[config.mk]
export PLATFORM = asap7
export DESIGN_NAME = rob_value_buffer
export DESIGN_NICKNAME = d
export VERILOG_FILES = /design/src/rtl/rob_pkg.sv /design/src/rtl/rob_value_read_port.sv /design/src/rtl/rob_value_buffer.sv
export SDC_FILE = /design/constraint.sdc
export NUM_CORES = 1
export LEC_CHECK = 0
export ABC_AREA = 0
export BUFFER_PORTS_ARGS = -buffer_cell BUFx2_ASAP7_75t_R
export CORE_MARGIN = 3
export CORE_UTILIZATION = 50
export CORNER = BC
export CTS_CLUSTER_DIAMETER = 10
export DETAILED_ROUTE_END_ITERATION = 6
export GPL_ROUTABILITY_DRIVEN = 1
export PLACE_DENSITY = 0.72
export SLEW_MARGIN = 25
export SYNTH_ARGS = -nofsm -noshare
export SYNTH_HDL_FRONTEND = slang
export SYNTH_SLANG_ARGS = --single-unit
[constraint.sdc]
# times in ps, capacitances in fF
create_clock -name clk -period 250 [get_ports clk]
set_clock_uncertainty 20 [all_clocks]
set_input_delay 37.5 -clock clk [delete_from_list [all_inputs] [get_ports clk]]
set_output_delay 37.5 -clock clk [all_outputs]
set_load 5 [all_outputs]
[src/rtl/rob_pkg.sv]
// Shared ROB definitions: default sizing, tag type and CDB broadcast record.
package rob_pkg;

    localparam int ROB_DEPTH = 8;
    localparam int ROBW      = $clog2(ROB_DEPTH);
    localparam int WIDTH     = 32;

    typedef logic [ROBW-1:0] rob_tag_t;

    typedef struct packed {
        logic             valid;
        rob_tag_t         rob;
        logic [WIDTH-1:0] result;
    } cdb_t;

endpackage

[src/rtl/rob_value_read_port.sv]
// One rename read port: captures the entry's next state, then bypasses a
// matching CDB broadcast on the following cycle.
module rob_value_read_port
    import rob_pkg::*;
#(
    parameter int ROBW  = 3,
    parameter int WIDTH = 32,
    parameter int NCDB  = 1
) (
    input  logic                  clk,
    input  logic                  rst_n,
    input  logic                  en,
    input  logic [ROBW-1:0]       rob,
    input  logic                  ready_next,
    input  logic [WIDTH-1:0]      data_next,
    input  logic                  flush,
    input  logic [NCDB-1:0]       cdb_valid,
    input  logic [NCDB*ROBW-1:0]  cdb_rob,
    input  logic [NCDB*WIDTH-1:0] cdb_result,
    output logic                  valid,
    output logic [WIDTH-1:0]      value
);

    logic             valid_q;
    logic [WIDTH-1:0] value_q;
    logic [ROBW-1:0]  rob_q;
    logic             hit;

    always_ff @(posedge clk or negedge rst_n) begin
        if (!rst_n) begin
            valid_q <= 1'b0;
            value_q <= '0;
            rob_q   <= '0;
        end else if (en) begin
            valid_q <= ready_next & ~flush;
            value_q <= data_next;
            rob_q   <= rob;
        end else begin
            valid_q <= 1'b0;
        end
    end

    // Lowest-numbered bus wins the bypass; flush suppresses it entirely.
    always_comb begin
        valid = valid_q;
        value = value_q;
        hit   = 1'b0;
        for (int unsigned b = 0; b < NCDB; b++) begin
            if (!hit && cdb_valid[b] && cdb_rob[b*ROBW +: ROBW] == rob_q) begin
                hit   = 1'b1;
                valid = 1'b1;
                value = cdb_result[b*WIDTH +: WIDTH];
            end
        end
        if (flush) begin
            valid = 1'b0;
            value = value_q;
        end
    end

endmodule

[src/rtl/rob_value_buffer.sv]
// ROB-tag-indexed result buffer with NCDB writers, NCOMMIT clears and NRD reads.
// Optional ready_count output under ROB_VALUE_BUFFER_OCCUPANCY_EN.
module rob_value_buffer #(
    parameter int   ROB_DEPTH = rob_pkg::ROB_DEPTH,
    parameter int   WIDTH     = rob_pkg::WIDTH,
    parameter int   NRD       = 2,
    parameter int   NCDB      = 1,
    parameter int   NCOMMIT   = 1,
    localparam int  ROBW      = $clog2(ROB_DEPTH)
) (
    input  logic                     clk,
    input  logic                     rst_n,
    input  logic [NCDB-1:0]          cdb_valid,
    input  logic [NCDB*ROBW-1:0]     cdb_rob,
    input  logic [NCDB*WIDTH-1:0]    cdb_result,
    input  logic [NRD-1:0]           rd_en,
    input  logic [NRD*ROBW-1:0]      rd_rob,
    input  logic [NCOMMIT-1:0]       commit_valid,
    input  logic [NCOMMIT*ROBW-1:0]  commit_rob,
    input  logic                     flush,
    output logic [NRD-1:0]           rd_valid,
    output logic [NRD*WIDTH-1:0]     rd_value
`ifdef ROB_VALUE_BUFFER_OCCUPANCY_EN
    ,
    output logic [ROBW:0]            ready_count
`endif
);

    import rob_pkg::*;

    logic [ROB_DEPTH-1:0] ready;
    logic [ROB_DEPTH-1:0] ready_nx;
    logic [WIDTH-1:0]     data    [ROB_DEPTH];
    logic [WIDTH-1:0]     data_nx [ROB_DEPTH];

    // Buses applied highest index first so the lowest bus is the final writer.
    always_comb begin
        ready_nx = ready;
        data_nx  = data;
        for (int unsigned i = 0; i < NCDB; i++) begin
            automatic int unsigned b = NCDB - 1 - i;
            if (cdb_valid[b]) begin
                ready_nx[cdb_rob[b*ROBW +: ROBW]] = 1'b1;
                data_nx[cdb_rob[b*ROBW +: ROBW]]  = cdb_result[b*WIDTH +: WIDTH];
            end
        end
        for (int unsigned c = 0; c < NCOMMIT; c++) begin
            if (commit_valid[c]) begin
                ready_nx[commit_rob[c*ROBW +: ROBW]] = 1'b0;
            end
        end
        if (flush) begin
            ready_nx = '0;
        end
    end

    always_ff @(posedge clk or negedge rst_n) begin
        if (!rst_n) begin
            ready <= '0;
        end else begin
            ready <= ready_nx;
        end
    end

    always_ff @(posedge clk) begin
        data <= data_nx;
    end

    for (genvar p = 0; p < NRD; p++) begin : g_rd
        logic [ROBW-1:0] tag;
        assign tag = rd_rob[p*ROBW +: ROBW];

        rob_value_read_port #(
            .ROBW  (ROBW),
            .WIDTH (WIDTH),
            .NCDB  (NCDB)
        ) u_port (
            .clk        (clk),
            .rst_n      (rst_n),
            .en         (rd_en[p]),
            .rob        (tag),
            .ready_next (ready_nx[tag]),
            .data_next  (data_nx[tag]),
            .flush      (flush),
            .cdb_valid  (cdb_valid),
            .cdb_rob    (cdb_rob),
            .cdb_result (cdb_result),
            .valid      (rd_valid[p]),
            .value      (rd_value[p*WIDTH +: WIDTH])
        );
    end

    for (genvar b1 = 0; b1 < NCDB; b1++) begin : g_cdb_chk
        for (genvar b2 = b1 + 1; b2 < NCDB; b2++) begin : g_pair
            assert property (@(posedge clk) disable iff (!rst_n)
                !(cdb_valid[b1] && cdb_valid[b2] &&
                  cdb_rob[b1*ROBW +: ROBW] == cdb_rob[b2*ROBW +: ROBW]));
        end
    end

`ifdef ROB_VALUE_BUFFER_OCCUPANCY_EN
    localparam int CW = ROBW + 1;
    logic [CW-1:0] count_nx;

    always_comb begin
        count_nx = '0;
        for (int unsigned i = 0; i < ROB_DEPTH; i++) begin
            count_nx = count_nx + CW'(ready_nx[i]);
        end
    end

    always_ff @(posedge clk or negedge rst_n) begin
        if (!rst_n) begin
            ready_count <= '0;
        end else begin
            ready_count <= count_nx;
        end
    end

    assert property (@(posedge clk) disable iff (!rst_n)
        ready_count == CW'($countones(ready)));
`endif

endmodule

-- Word-level counts from Yosys, hierarchy flattened
Index checks and enable logic that the tools add are counted.
- memory bits (writable): 0
- bits in read-only memories: 0
- input bits: 51
- memories kept: 0
- flip-flop bits (word level): 336
- bits in latches: 0
- mux-type cells: 31
- multiply operators: 0
- add/sub/neg operators: 0
- shift operators: 0
- equality and inequality tests: 2
- reductions and logical operators: 5
- bitwise operators: 9
- divide/modulo/power cells: 0
- magnitude comparators: 10
- operators by type and width (kind ; count):
    $mux 32 ; 9
    $bwmux 256 ; 1
    $mux 256 ; 1
    $bmux 32 s3 ; 2
    $demux 32 s3 ; 1
    $mux 8 ; 3
    $lt 3x4->1 const B ; 4
    $ge 4x4->1 const B ; 3
    $not 3->4 ; 3
    $mux 1 ; 10
    $and 8x8->8 ; 1
    $not 8->8 ; 1
    $or 8x8->8 ; 1
    $bmux 1 s3 ; 2
    $demux 1 s3 ; 2
    $eq 3x3->1 ; 2
    $ge 3x1->1 const B ; 2
    $logic_and 1x1->1 ; 5
    $lt 4x1->1 const B ; 1
    $and 1x1->1 ; 2
    $not 1->1 ; 1

-- Logic depth before layout (Yosys ltp)
Gate-level depths: netlist of run 1.
- depth in word-level cells: 13
- gate-level depth with buffers: 10
- depth with buffers taken out: 6

-- Modules after synthesis
A second synthesis of run 1 with hierarchy kept.
- cells, all modules: 2385
- area total of the unflattened synthesis: 300.698 um2
- modules (own cells, without submodules) (module ; cells each ; instances ; area an instance (um2) ; sequential area each (um2)):
    rob_value_buffer ; 1995 ; 1 ; 243.778 ; 77.682
    rob_value_read_port ; 195 ; 2 ; 28.460 ; 13.647

-- Least setup slack after synthesis of run 1
No wires, ideal clock.
- kind: input port to output port
- from: input cdb_valid
- to: output rd_value[34]
- arrival: 226.5 ps
- path slack: -34.0 ps
- stages on the path: 9
- buffers on the path: 5
- data required time: 192.5 ps
- path through: BUFx3 > INVx3 > BUFx3 > BUFx2 > OR5x1 > BUFx3 > BUFx2 > NAND2x1 > OA21x2
- word-level cells in the longest chain between the ends: 3
- ends and longest elaborated chain (item ; RTL line ; source):
    start: declaration ; rob_value_buffer.sv:13 ; input logic [NCDB-1:0] cdb_valid,
    $logic_and 1x1->1 ; rob_value_read_port.sv:49 ; if (!hit && cdb_valid[b] && cdb_rob[b*ROBW +: ROBW] == rob_q) begin
    $mux 32 ; rob_value_read_port.sv:49 ;
    $mux 32 ; rob_value_read_port.sv:55 ; if (flush) begin
    end: declaration ; rob_value_buffer.sv:22 ; output logic [NRD*WIDTH-1:0] rd_value
No other way between the ends.

-- Worst setup path in the final report of run 1
- from: register g_rd[1].u_port.rob_q[2]
- to: output rd_value[63]
- word-level cells in the longest chain between the ends: 4
- ends and longest elaborated chain (item ; RTL line ; source):
    start: declaration ; rob_value_read_port.sv:26 ; logic [ROBW-1:0] rob_q;
    start signal: assignment ; rob_value_read_port.sv:37 ; rob_q <= rob;
    $eq 3x3->1 ; rob_value_read_port.sv:49 ;
    $logic_and 1x1->1 ; rob_value_read_port.sv:49 ;
    $mux 32 ; rob_value_read_port.sv:49 ;
    $mux 32 ; rob_value_read_port.sv:55 ;
No other way between the ends.

==> results.py, run 1 <==
metrics = {
    "run_status": {
        "outcome": "complete, but fails checks",
        "violations": "negative setup slack",
    },
    "clock_network": {
        "cts_tree": "built",
        "cts.path.max_buffers": 3,
        "clkTransAtPathRegs_ps": 17,
        "h-tree-depth": 1,
        "cts.sinks": 336,
        "clk_latency_ps": 74,
        "cts_root_buf": "BUFx8",
        "cts_made_buffers": 21,
    },
    "timing": {
        "finalSetupViolCount": 66,
        "slew_headroom_pct": 61.0,
        "rsz0062_at_grt": "yes",
        "final_hold_viol_count": 0,
        "tightest_slew_ps": 125,
        "fin_crit_ps": 340,
        "drv_slew": 0,
        "period_share_pct": 136,
        "max_freq_mhz": 2940,
        "postLayoutSetupSlackWorst_ps": -90.3,
    },
    "detailed_routing": {
        "m4WireLength_um": 1510,
        "drtIter0Drc": 681,
        "wl_m2_um": 3030,
        "ant_nets": 0,
        "drt_wl_total_um": 9340,
        "post_drt_wl_per_cell_um": 3.12,
        "dr.pass1.iters": 4,
        "avgViaCountPerCell": 8.78,
        "num_vias": 26300,
        "dr_wl_m3_um": 4540,
        "drc": 0,
    },
    "worst_setup_path": {
        "critPathRequiredTime_ps": 193,
        "reg2reg_slack_ps": 72,
        "crit_arrival_ps": 283,
        "r2r_end": "g_rd[0].u_port.valid_q",
        "rr_startpoint": "ready[1]",
        "startpoint_type": "flip-flop",
        "r2r_cells": 6,
        "cp_max_fo": 13,
        "worstSetupEndpointType": "output port",
        "crit_type": "flip-flop to output port",
    },
    "synth": {
        "yosysMostFrequentCell": "OA21x2",
        "ys_types": 33,
        "syn_area_um2": 305,
        "synth.largest_area_cell": "DFFHQNx1",
        "ys_warn_count": 1,
        "ys_dominant_reg_cell": "DFFHQNx1",
        "syn_area_per_cell_um2": 0.126,
        "synth-async-reset-ratio_pct": 23.8,
        "synth_area_leaders": "DFFHQNx1, OA21x2, DFFASRHQNx1",
        "yosys-top-cells-count": "OA21x2, BUFx2, DFFHQNx1",
        "synthCells": 2426,
        "synth_top_area_share_pct": 24.5,
        "ys_seq_elements": 336,
        "yosysSeqAreaShare_pct": 34.4,
    },
    "layout": {
        "num-fill-cells": 3028,
        "nNetsFinal": 2851,
        "area_growth_pct": 18.4,
        "n_antenna_cell": 0,
        "final_layout_size_suffix_gt1_share_pct": 51.5,
    },
    "grt": {
        "grt_max_degree": 53,
        "grt_pass1_wl_um": 13600,
        "grt.total_usage_pct": 11.4,
        "overflow": 0,
        "grt_pass1_vias": 23400,
    },
    "placement": {
        "portBuffers": 116,
        "dp_hpwl_um": 5980,
        "gp_congestion": 0.611,
        "preCtsSetupSlack_ps": -26.6,
    },
    "floorplanning": {
        "die_y_um": 30.7,
        "rows": 90,
        "start_util_pct": 51.0,
        "io_pins": 117,
        "fp.dieW_um": 30.7,
        "core_area_um2": 598,
        "die-area_um2": 942,
    },
    "hold_path": {
        "hp-start": "cdb_result[8]",
        "min_to": "data[200]",
        "hold_path.class": "input port to flip-flop",
        "hold_path_depth": 4,
    },
    "power_and_ir_drop": {
        "power_mw": 7.20,
        "irDropWorstVdd_uv": 7340,
        "power.leakage_nw": 228,
        "powerDensity_nw_per_um2": 19900,
    },
    "job": {
        "cap_viol_max_count": 0,
    },
}
## critical path, cell delays in order (launching register included)
cell and delay, ps:
DFFASRHQNx1 51, XNOR2x2 29, OR5x2 39, BUFx6f 19
BUFx12f 14, NAND2x1 12, OA21x2 17, BUFx3 16
## metal layers
layer | part of all wire (%) | track usage (%) | vias to the layer above
M5 | 2.8 | 2.00 | 4
M7 | 0.011 | 0 | -
M4 | 16 | 3.37 | 215
M2 | 32 | 26.0 | 14300
M1 | - | - | 9329
M6 | 0 | 0 | 2
M3 | 49 | 23.6 | 2424
## how the worst max path moves through the flow
stage,cells after the start,startpoint,end
6_report,7,g_rd[1].u_port.rob_q[2],rd_value[63]
3_3_place_gp,10,cdb_rob[1],g_rd[0].u_port.value_q[6]
5_1_grt,7,g_rd[0].u_port.rob_q[0],rd_value[3]
3_5_place_dp,9,cdb_rob[1],g_rd[0].u_port.value_q[1]
4_1_cts,6,g_rd[1].u_port.rob_q[2],rd_value[48]
2_1_floorplan,8,cdb_rob[0],rd_value[10]
## cell families after synthesis
family | share of synthesized area (%)
AOI/OAI and AO/OA | 35.4
buffers and inverters | 10.6
and+or+nand+nor | 19.2
xor gates and xnor gates | 0.316
DFF | 34.4
other | 0.0143
## power by group
| part | internal [mW] | switching, mW |
|---|---|---|
| sequential | 2.54 | 0.225 |
| combinational | 1.48 | 1.22 |
| clock | 0.903 | 0.828 |
## repair_timing
action / 4_1_cts / 5_1_grt
setup buffers: 5 / 3
gates cloned: 2 / 3
gates resized for setup: 187 / 66
pin swaps: 3 / 5
hold buffers: 140 / 1
hold endpoints to repair: 220 / 1
endpoints found under the setup margin: 66 / 66
## stage by stage
stage | setup TNS [ps] | cells | utilization (%) | instance area, um2 | hold WS [ps]
after global placement | -2585 | 2803 | 55.5 | 332 | 22.8
final | -5424 | 2995 | 60.3 | 361 | 4.01
after global routing | -5846 | 2995 | 60.3 | 361 | 0.812
after floorplan | -16.1 | 2505 | - | 310 | 0.597
after CTS | -5408 | 2988 | 59.8 | 358 | 0.125
after detailed placement | -2688 | 2803 | 55.5 | 332 | 23.4
## flip-flops by register name, summed over array words and instances, names as in the netlist
signal	count
g_rd.u_port.value_q	64
g_rd.u_port.rob_q	6
g_rd.u_port.valid_q	2
ready	8
data	256
## area by class of cell
class,instances,area [um2],area share (%)
multi-input combinational,1569,170,47.2
timing repair buffer,578,58.5,16.2
clock inverter,9,1.25,0.347
sequential,336,105,29.1
inverter,214,9.51,2.63
clock buffer,29,7.77,2.15
tie,80,3.50,0.969
tap,180,5.25,1.45
## placed cells by master, fill, tap and decap left out, types with 124 or more instances in the layout
cell type,synthesis,final
BUFx2,280,193
OA211x2,230,230
OR4x1,157,157
AND2x2,146,146
BUFx6f,3,143
AO21x1,124,124
BUFx3,23,224
INVx1,212,208
OA21x2,354,354
DFFHQNx1,256,256
No activity file was read; power rests on OpenSTA's default activity.
==> run 2, diff against run 1 <==
SETUP_SLACK_MARGIN = 2.0   (was unset)
==> results.py, run 2 (same netlist as run 1, synthesis figures left out) <==
metrics = {
    "detailed_routing": {
        "post_drt_wl_per_cell_um": 3.21,
        "avgViaCountPerCell": 8.94,
        "dr.pass1.iters": 4,
        "drc": 0,
        "drtIter0Drc": 661,
        "drt_wl_total_um": 9530,
        "ant_nets": 0,
        "num_vias": 26500,
    },
    "timing": {
        "tightest_slew_ps": 218,
        "slew_headroom_pct": 31.9,
        "max_freq_mhz": 2980,
        "finalSetupViolCount": 66,
        "fin_crit_ps": 336,
        "postLayoutSetupSlackWorst_ps": -86.1,
        "drv_slew": 0,
        "final_hold_viol_count": 0,
        "period_share_pct": 134,
        "rsz0062_at_grt": "yes",
        "finalHoldWorstSlack_ps": 2.48,
        "fin_setup_tns_ps": -5265,
    },
    "clock_network": {
        "clkTransAtPathRegs_ps": 16,
        "clk_latency_ps": 75,
        "cts.sinks": 336,
        "cts_root_buf": "BUFx8",
        "cts_tree": "built",
        "cts_made_buffers": 21,
        "cts.path.max_buffers": 3,
        "h-tree-depth": 1,
    },
    "power_and_ir_drop": {
        "p_clk_share_pct": 24.2,
        "p_sw_mw": 2.28,
        "p_comb_share_pct": 37.3,
        "intPower_mw": 4.88,
        "power.leakage_nw": 223,
        "switching_share_pct": 31.9,
        "irDropWorstVdd_uv": 7300,
        "p_seq_share_pct": 38.6,
        "powerDensity_nw_per_um2": 20000,
    },
    "layout": {
        "largest_reg_flops": 256,
        "finalNonFillerCells": 2968,
        "final_layout_size_suffix_gt1_share_pct": 50.8,
        "regMostFlops": "data",
        "utilization_pct": 59.8,
        "layout_common_cells": "OA21x2, DFFHQNx1, OA211x2",
        "largest_registers": "data x256, g_rd.u_port.value_q x64, ready x8",
        "area_growth_pct": 17.3,
        "layout_commonest_cell": "OA21x2",
        "num-fill-cells": 3005,
        "nNetsFinal": 2824,
        "final_cell_area_um2": 358,
        "n_antenna_cell": 0,
    },
    "floorplanning": {
        "die_y_um": 30.7,
        "die-area_um2": 942,
        "rows": 90,
        "fp.dieW_um": 30.7,
        "core_area_um2": 598,
        "io_pins": 117,
        "start_util_pct": 51.0,
    },
    "worst_setup_path": {
        "slowest_delay_ps": 46,
        "rr_startpoint": "ready[7]",
        "path_cells": "XNOR2x2 > OR5x2 > BUFx6f > BUFx4 > NAND2x1 > OA21x2 > BUFx4f",
        "startpoint_type": "flip-flop",
        "crit_arrival_ps": 279,
        "critPathTopFamily": "buffers and inverters",
        "cp_max_fo": 5,
        "crit_slowest_cell": "DFFASRHQNx1",
        "critPathRequiredTime_ps": 193,
        "crit_type": "flip-flop to output port",
        "crit_start": "g_rd[1].u_port.rob_q[1]",
        "path_buf_inv": 3,
        "worstSetupEndpointType": "output port",
    },
    "placement": {
        "dp.cells": 2784,
        "gp_congestion": 0.594,
        "portBuffers": 116,
        "dp_hpwl_um": 5940,
        "place_area_um2": 330,
    },
    "grt": {
        "overflow": 0,
        "grt.total_usage_pct": 11.6,
        "grt_max_degree": 102,
        "grt_pass1_wl_um": 13800,
        "grt_pass1_vias": 23300,
    },
    "run_status": {
        "violations": "negative setup slack",
        "outcome": "complete, but fails checks",
    },
    "hold_path": {
        "hp-start": "cdb_result[7]",
        "hold_path.class": "input port to flip-flop",
    },
    "job": {
        "cap_viol_max_count": 0,
    },
}
## run 2: changes by cell type in the layout (fill, tap and decap cells not counted), moves of 3 or more
| cell | previous run | this run |
|---|---|---|
| NAND2x1 | 67 | 75 |
| BUFx8 | 3 | 7 |
| BUFx4f | 10 | 16 |
| BUFx12f | 10 | 7 |
| NAND2x2 | 46 | 38 |
| BUFx6f | 143 | 121 |
| INVx5 | 3 | 0 |
| BUFx2 | 193 | 179 |
## run 2: metal layers
metal / track usage, % / routed length [um]
M3: 24.2 / 4700
M6: 0 / 8
M5: 2.25 / 287
M2: 25.9 / 2990
M4: 3.53 / 1540
M7: 0 / 0
## run 2: final timing paths
kind	endpoint	slack, ps	cells after the start
worst max-delay path	rd_value[50]	-86	7
worst min-delay path	data[7]	2	4
worst max register to register	g_rd[0].u_port.valid_q	68	7
worst min register to register	data[23]	24	2
max in group asynchronous	g_rd[1].u_port.value_q[24]	128	7
min in group asynchronous	g_rd[0].u_port.value_q[5]	9	7
## run 2: through the flow
step	setup slack, ps	total power [mW]
after floorplan	1.73	4.78
after global placement	-23.5	5.22
after detailed placement	-24.1	5.25
after CTS	-86.5	7.09
after global routing	-93.4	7.31
final	-86.1	7.16
## run 2: worst register-to-register path, stage by stage, from the launching register on
cell,delay [ps]
DFFASRHQNx1,40
INVx1,9
OA221x2,21
NAND2x1,7
OA211x2,30
AO31x2,17
OAI22x1,10
BUFx2,15
## run 2: repair_timing
action,in CTS,in global routing
hold buffers,127,2
endpoints found under the hold margin,272,2
pin swaps,4,9
setup buffers,6,3
setup endpoints to repair,66,66
gates cloned,5,3
gates resized for setup,170,45
## run 2: power by group through the flow
stage	Sequential [mW]	Clock [mW]	Combinational (mW)
floorplan	2.78	0	2.00
global placement	2.80	0	2.42
detailed placement	2.80	0	2.44
CTS	2.76	1.72	2.62
global route	2.78	1.78	2.75
finish	2.76	1.73	2.67
## run 2: area by class of cell
cell class	count	area, um2	area share (%)
clock inverters	9	2.08	0.583
clock buffers	29	7.65	2.14
flip-flops and latches	336	105	29.4
repair buffers	551	54.7	15.3
multi-input cells	1569	170	47.5
inverters	214	9.51	2.66
well taps	180	5.25	1.47
tie cells	80	3.50	0.979
==> run 3, diff against run 2 <==
SKIP_CTS_REPAIR_TIMING = 1   (was unset)
==> results.py, run 3 (same netlist as run 1, synthesis figures left out) <==
metrics = {
    "grt": {
        "overflow": 0,
        "grt_pass1_wl_um": 13200,
        "grt_max_degree": 102,
        "grt.total_usage_pct": 11.1,
        "grt_pass1_vias": 22400,
    },
    "layout": {
        "finalNonFillerCells": 2957,
        "layout_common_cells": "OA21x2, DFFHQNx1, OA211x2",
        "n_antenna_cell": 0,
        "layout_commonest_cell": "OA21x2",
        "regMostFlops": "data",
        "nNetsFinal": 2813,
        "utilization_pct": 60.0,
        "largest_reg_flops": 256,
        "final_layout_size_suffix_gt1_share_pct": 51.0,
        "area_growth_pct": 17.8,
        "largest_registers": "data x256, g_rd.u_port.value_q x64, ready x8",
    },
    "power_and_ir_drop": {
        "p_comb_share_pct": 37.5,
        "switching_share_pct": 31.8,
        "p_clk_share_pct": 24.1,
        "power.leakage_nw": 227,
        "irDropWorstVdd_uv": 7360,
        "p_seq_share_pct": 38.5,
        "intPower_mw": 4.90,
        "power_mw": 7.19,
        "powerDensity_nw_per_um2": 20000,
        "p_sw_mw": 2.29,
    },
    "timing": {
        "drv_slew": 0,
        "postLayoutSetupSlackWorst_ps": -91.6,
        "rsz0062_at_grt": "yes",
        "tightest_slew_ps": 225,
        "finalHoldWorstSlack_ps": 0.144,
        "fin_setup_tns_ps": -5523,
        "fin_crit_ps": 342,
        "max_freq_mhz": 2930,
        "final_hold_viol_count": 0,
        "finalSetupViolCount": 66,
        "period_share_pct": 137,
        "slew_headroom_pct": 29.8,
    },
    "floorplanning": {
        "die_y_um": 30.7,
        "die-area_um2": 942,
        "fp.dieW_um": 30.7,
        "start_util_pct": 51.0,
        "rows": 90,
        "io_pins": 117,
        "core_area_um2": 598,
    },
    "detailed_routing": {
        "post_drt_wl_per_cell_um": 3.21,
        "avgViaCountPerCell": 8.95,
        "drtIter0Drc": 614,
        "drt_wl_total_um": 9490,
        "dr.pass1.iters": 6,
        "num_vias": 26500,
        "drc": 0,
        "ant_nets": 0,
    },
    "clock_network": {
        "cts_tree": "built",
        "clk_latency_ps": 75,
        "cts.path.max_buffers": 3,
        "clkTransAtPathRegs_ps": 17,
        "cts.sinks": 336,
        "cts_root_buf": "BUFx8",
        "cts_made_buffers": 21,
        "h-tree-depth": 1,
    },
    "placement": {
        "portBuffers": 116,
        "dp.cells": 2784,
        "gp_congestion": 0.594,
        "dp_hpwl_um": 5940,
    },
    "worst_setup_path": {
        "rr_startpoint": "data[3]",
        "r2r_end": "g_rd[0].u_port.value_q[3]",
        "r2r_cells": 6,
        "crit_type": "flip-flop to output port",
        "startpoint_type": "flip-flop",
        "critPathRequiredTime_ps": 193,
        "worstSetupEndpointType": "output port",
        "crit_arrival_ps": 284,
        "cp_max_fo": 7,
        "reg2reg_slack_ps": 77,
    },
    "hold_path": {
        "hp-start": "cdb_result[26]",
        "hold_path_depth": 4,
        "hold_path.class": "input port to flip-flop",
        "min_to": "data[218]",
    },
    "run_status": {
        "outcome": "complete, but fails checks",
        "violations": "negative setup slack",
    },
    "job": {
        "cap_viol_max_count": 0,
    },
}
-- run 3: per-stage QoR --
step           worst slack [ps]  instance area [um2]
4_1_cts                   -91.2                  340
2_1_floorplan              1.73                  311
3_5_place_dp              -24.1                  330
5_1_grt                    -101                  359
3_3_place_gp              -23.5                  330
6_report                  -91.6                  359
-- run 3: layout make-up --
type	instances	area [um2]
clock buffer	29	7.65
clock inverter	9	2.08
fill	2968	239
inverter	214	9.51
multi-input combinational	1569	170
sequential	336	105
tap	180	5.25
tie	80	3.50
timing repair buffer	540	55.9
-- run 3: worst max path at each step --
stage | start | endpoint | slack (ps)
6_report | g_rd[1].u_port.rob_q[2] | rd_value[33] | -92
5_1_grt | g_rd[1].u_port.rob_q[2] | rd_value[33] | -101
4_1_cts | g_rd[0].u_port.rob_q[1] | rd_value[26] | -91
3_5_place_dp | cdb_rob[0] | rd_value[26] | -24
3_3_place_gp | cdb_rob[1] | g_rd[0].u_port.value_q[10] | -23
2_1_floorplan | cdb_rob[1] | rd_value[34] | 2
-- run 3: layer usage --
layer	wire (um)	part of all wire (%)	vias up	GRT usage, %
M1	-	-	9253	-
M2	3010	32	14400	25.0
M3	4680	49	2568	23.3
M4	1520	16	265	3.11
M5	252	2.7	6	2.11
M6	23	0.24	0	0
M7	0	0	-	0
-- run 3: power groups by stage --
stage	logic [mW]	clock network, mW	registers (mW)
detailed placement	2.44	0	2.80
global placement	2.42	0	2.80
finish	2.69	1.73	2.77
floorplan	2.00	0	2.78
CTS	2.46	1.72	2.75
global route	2.78	1.78	2.78
-- run 3: worst max-delay path, cell delays in order, from the launching register on --
cell and delay [ps]:
DFFASRHQNx1 49, XNOR2x2 27, OR5x2 45, BUFx6f 19
BUFx12f 15, NAND2x2 13, OA21x2 18, BUFx6f 14
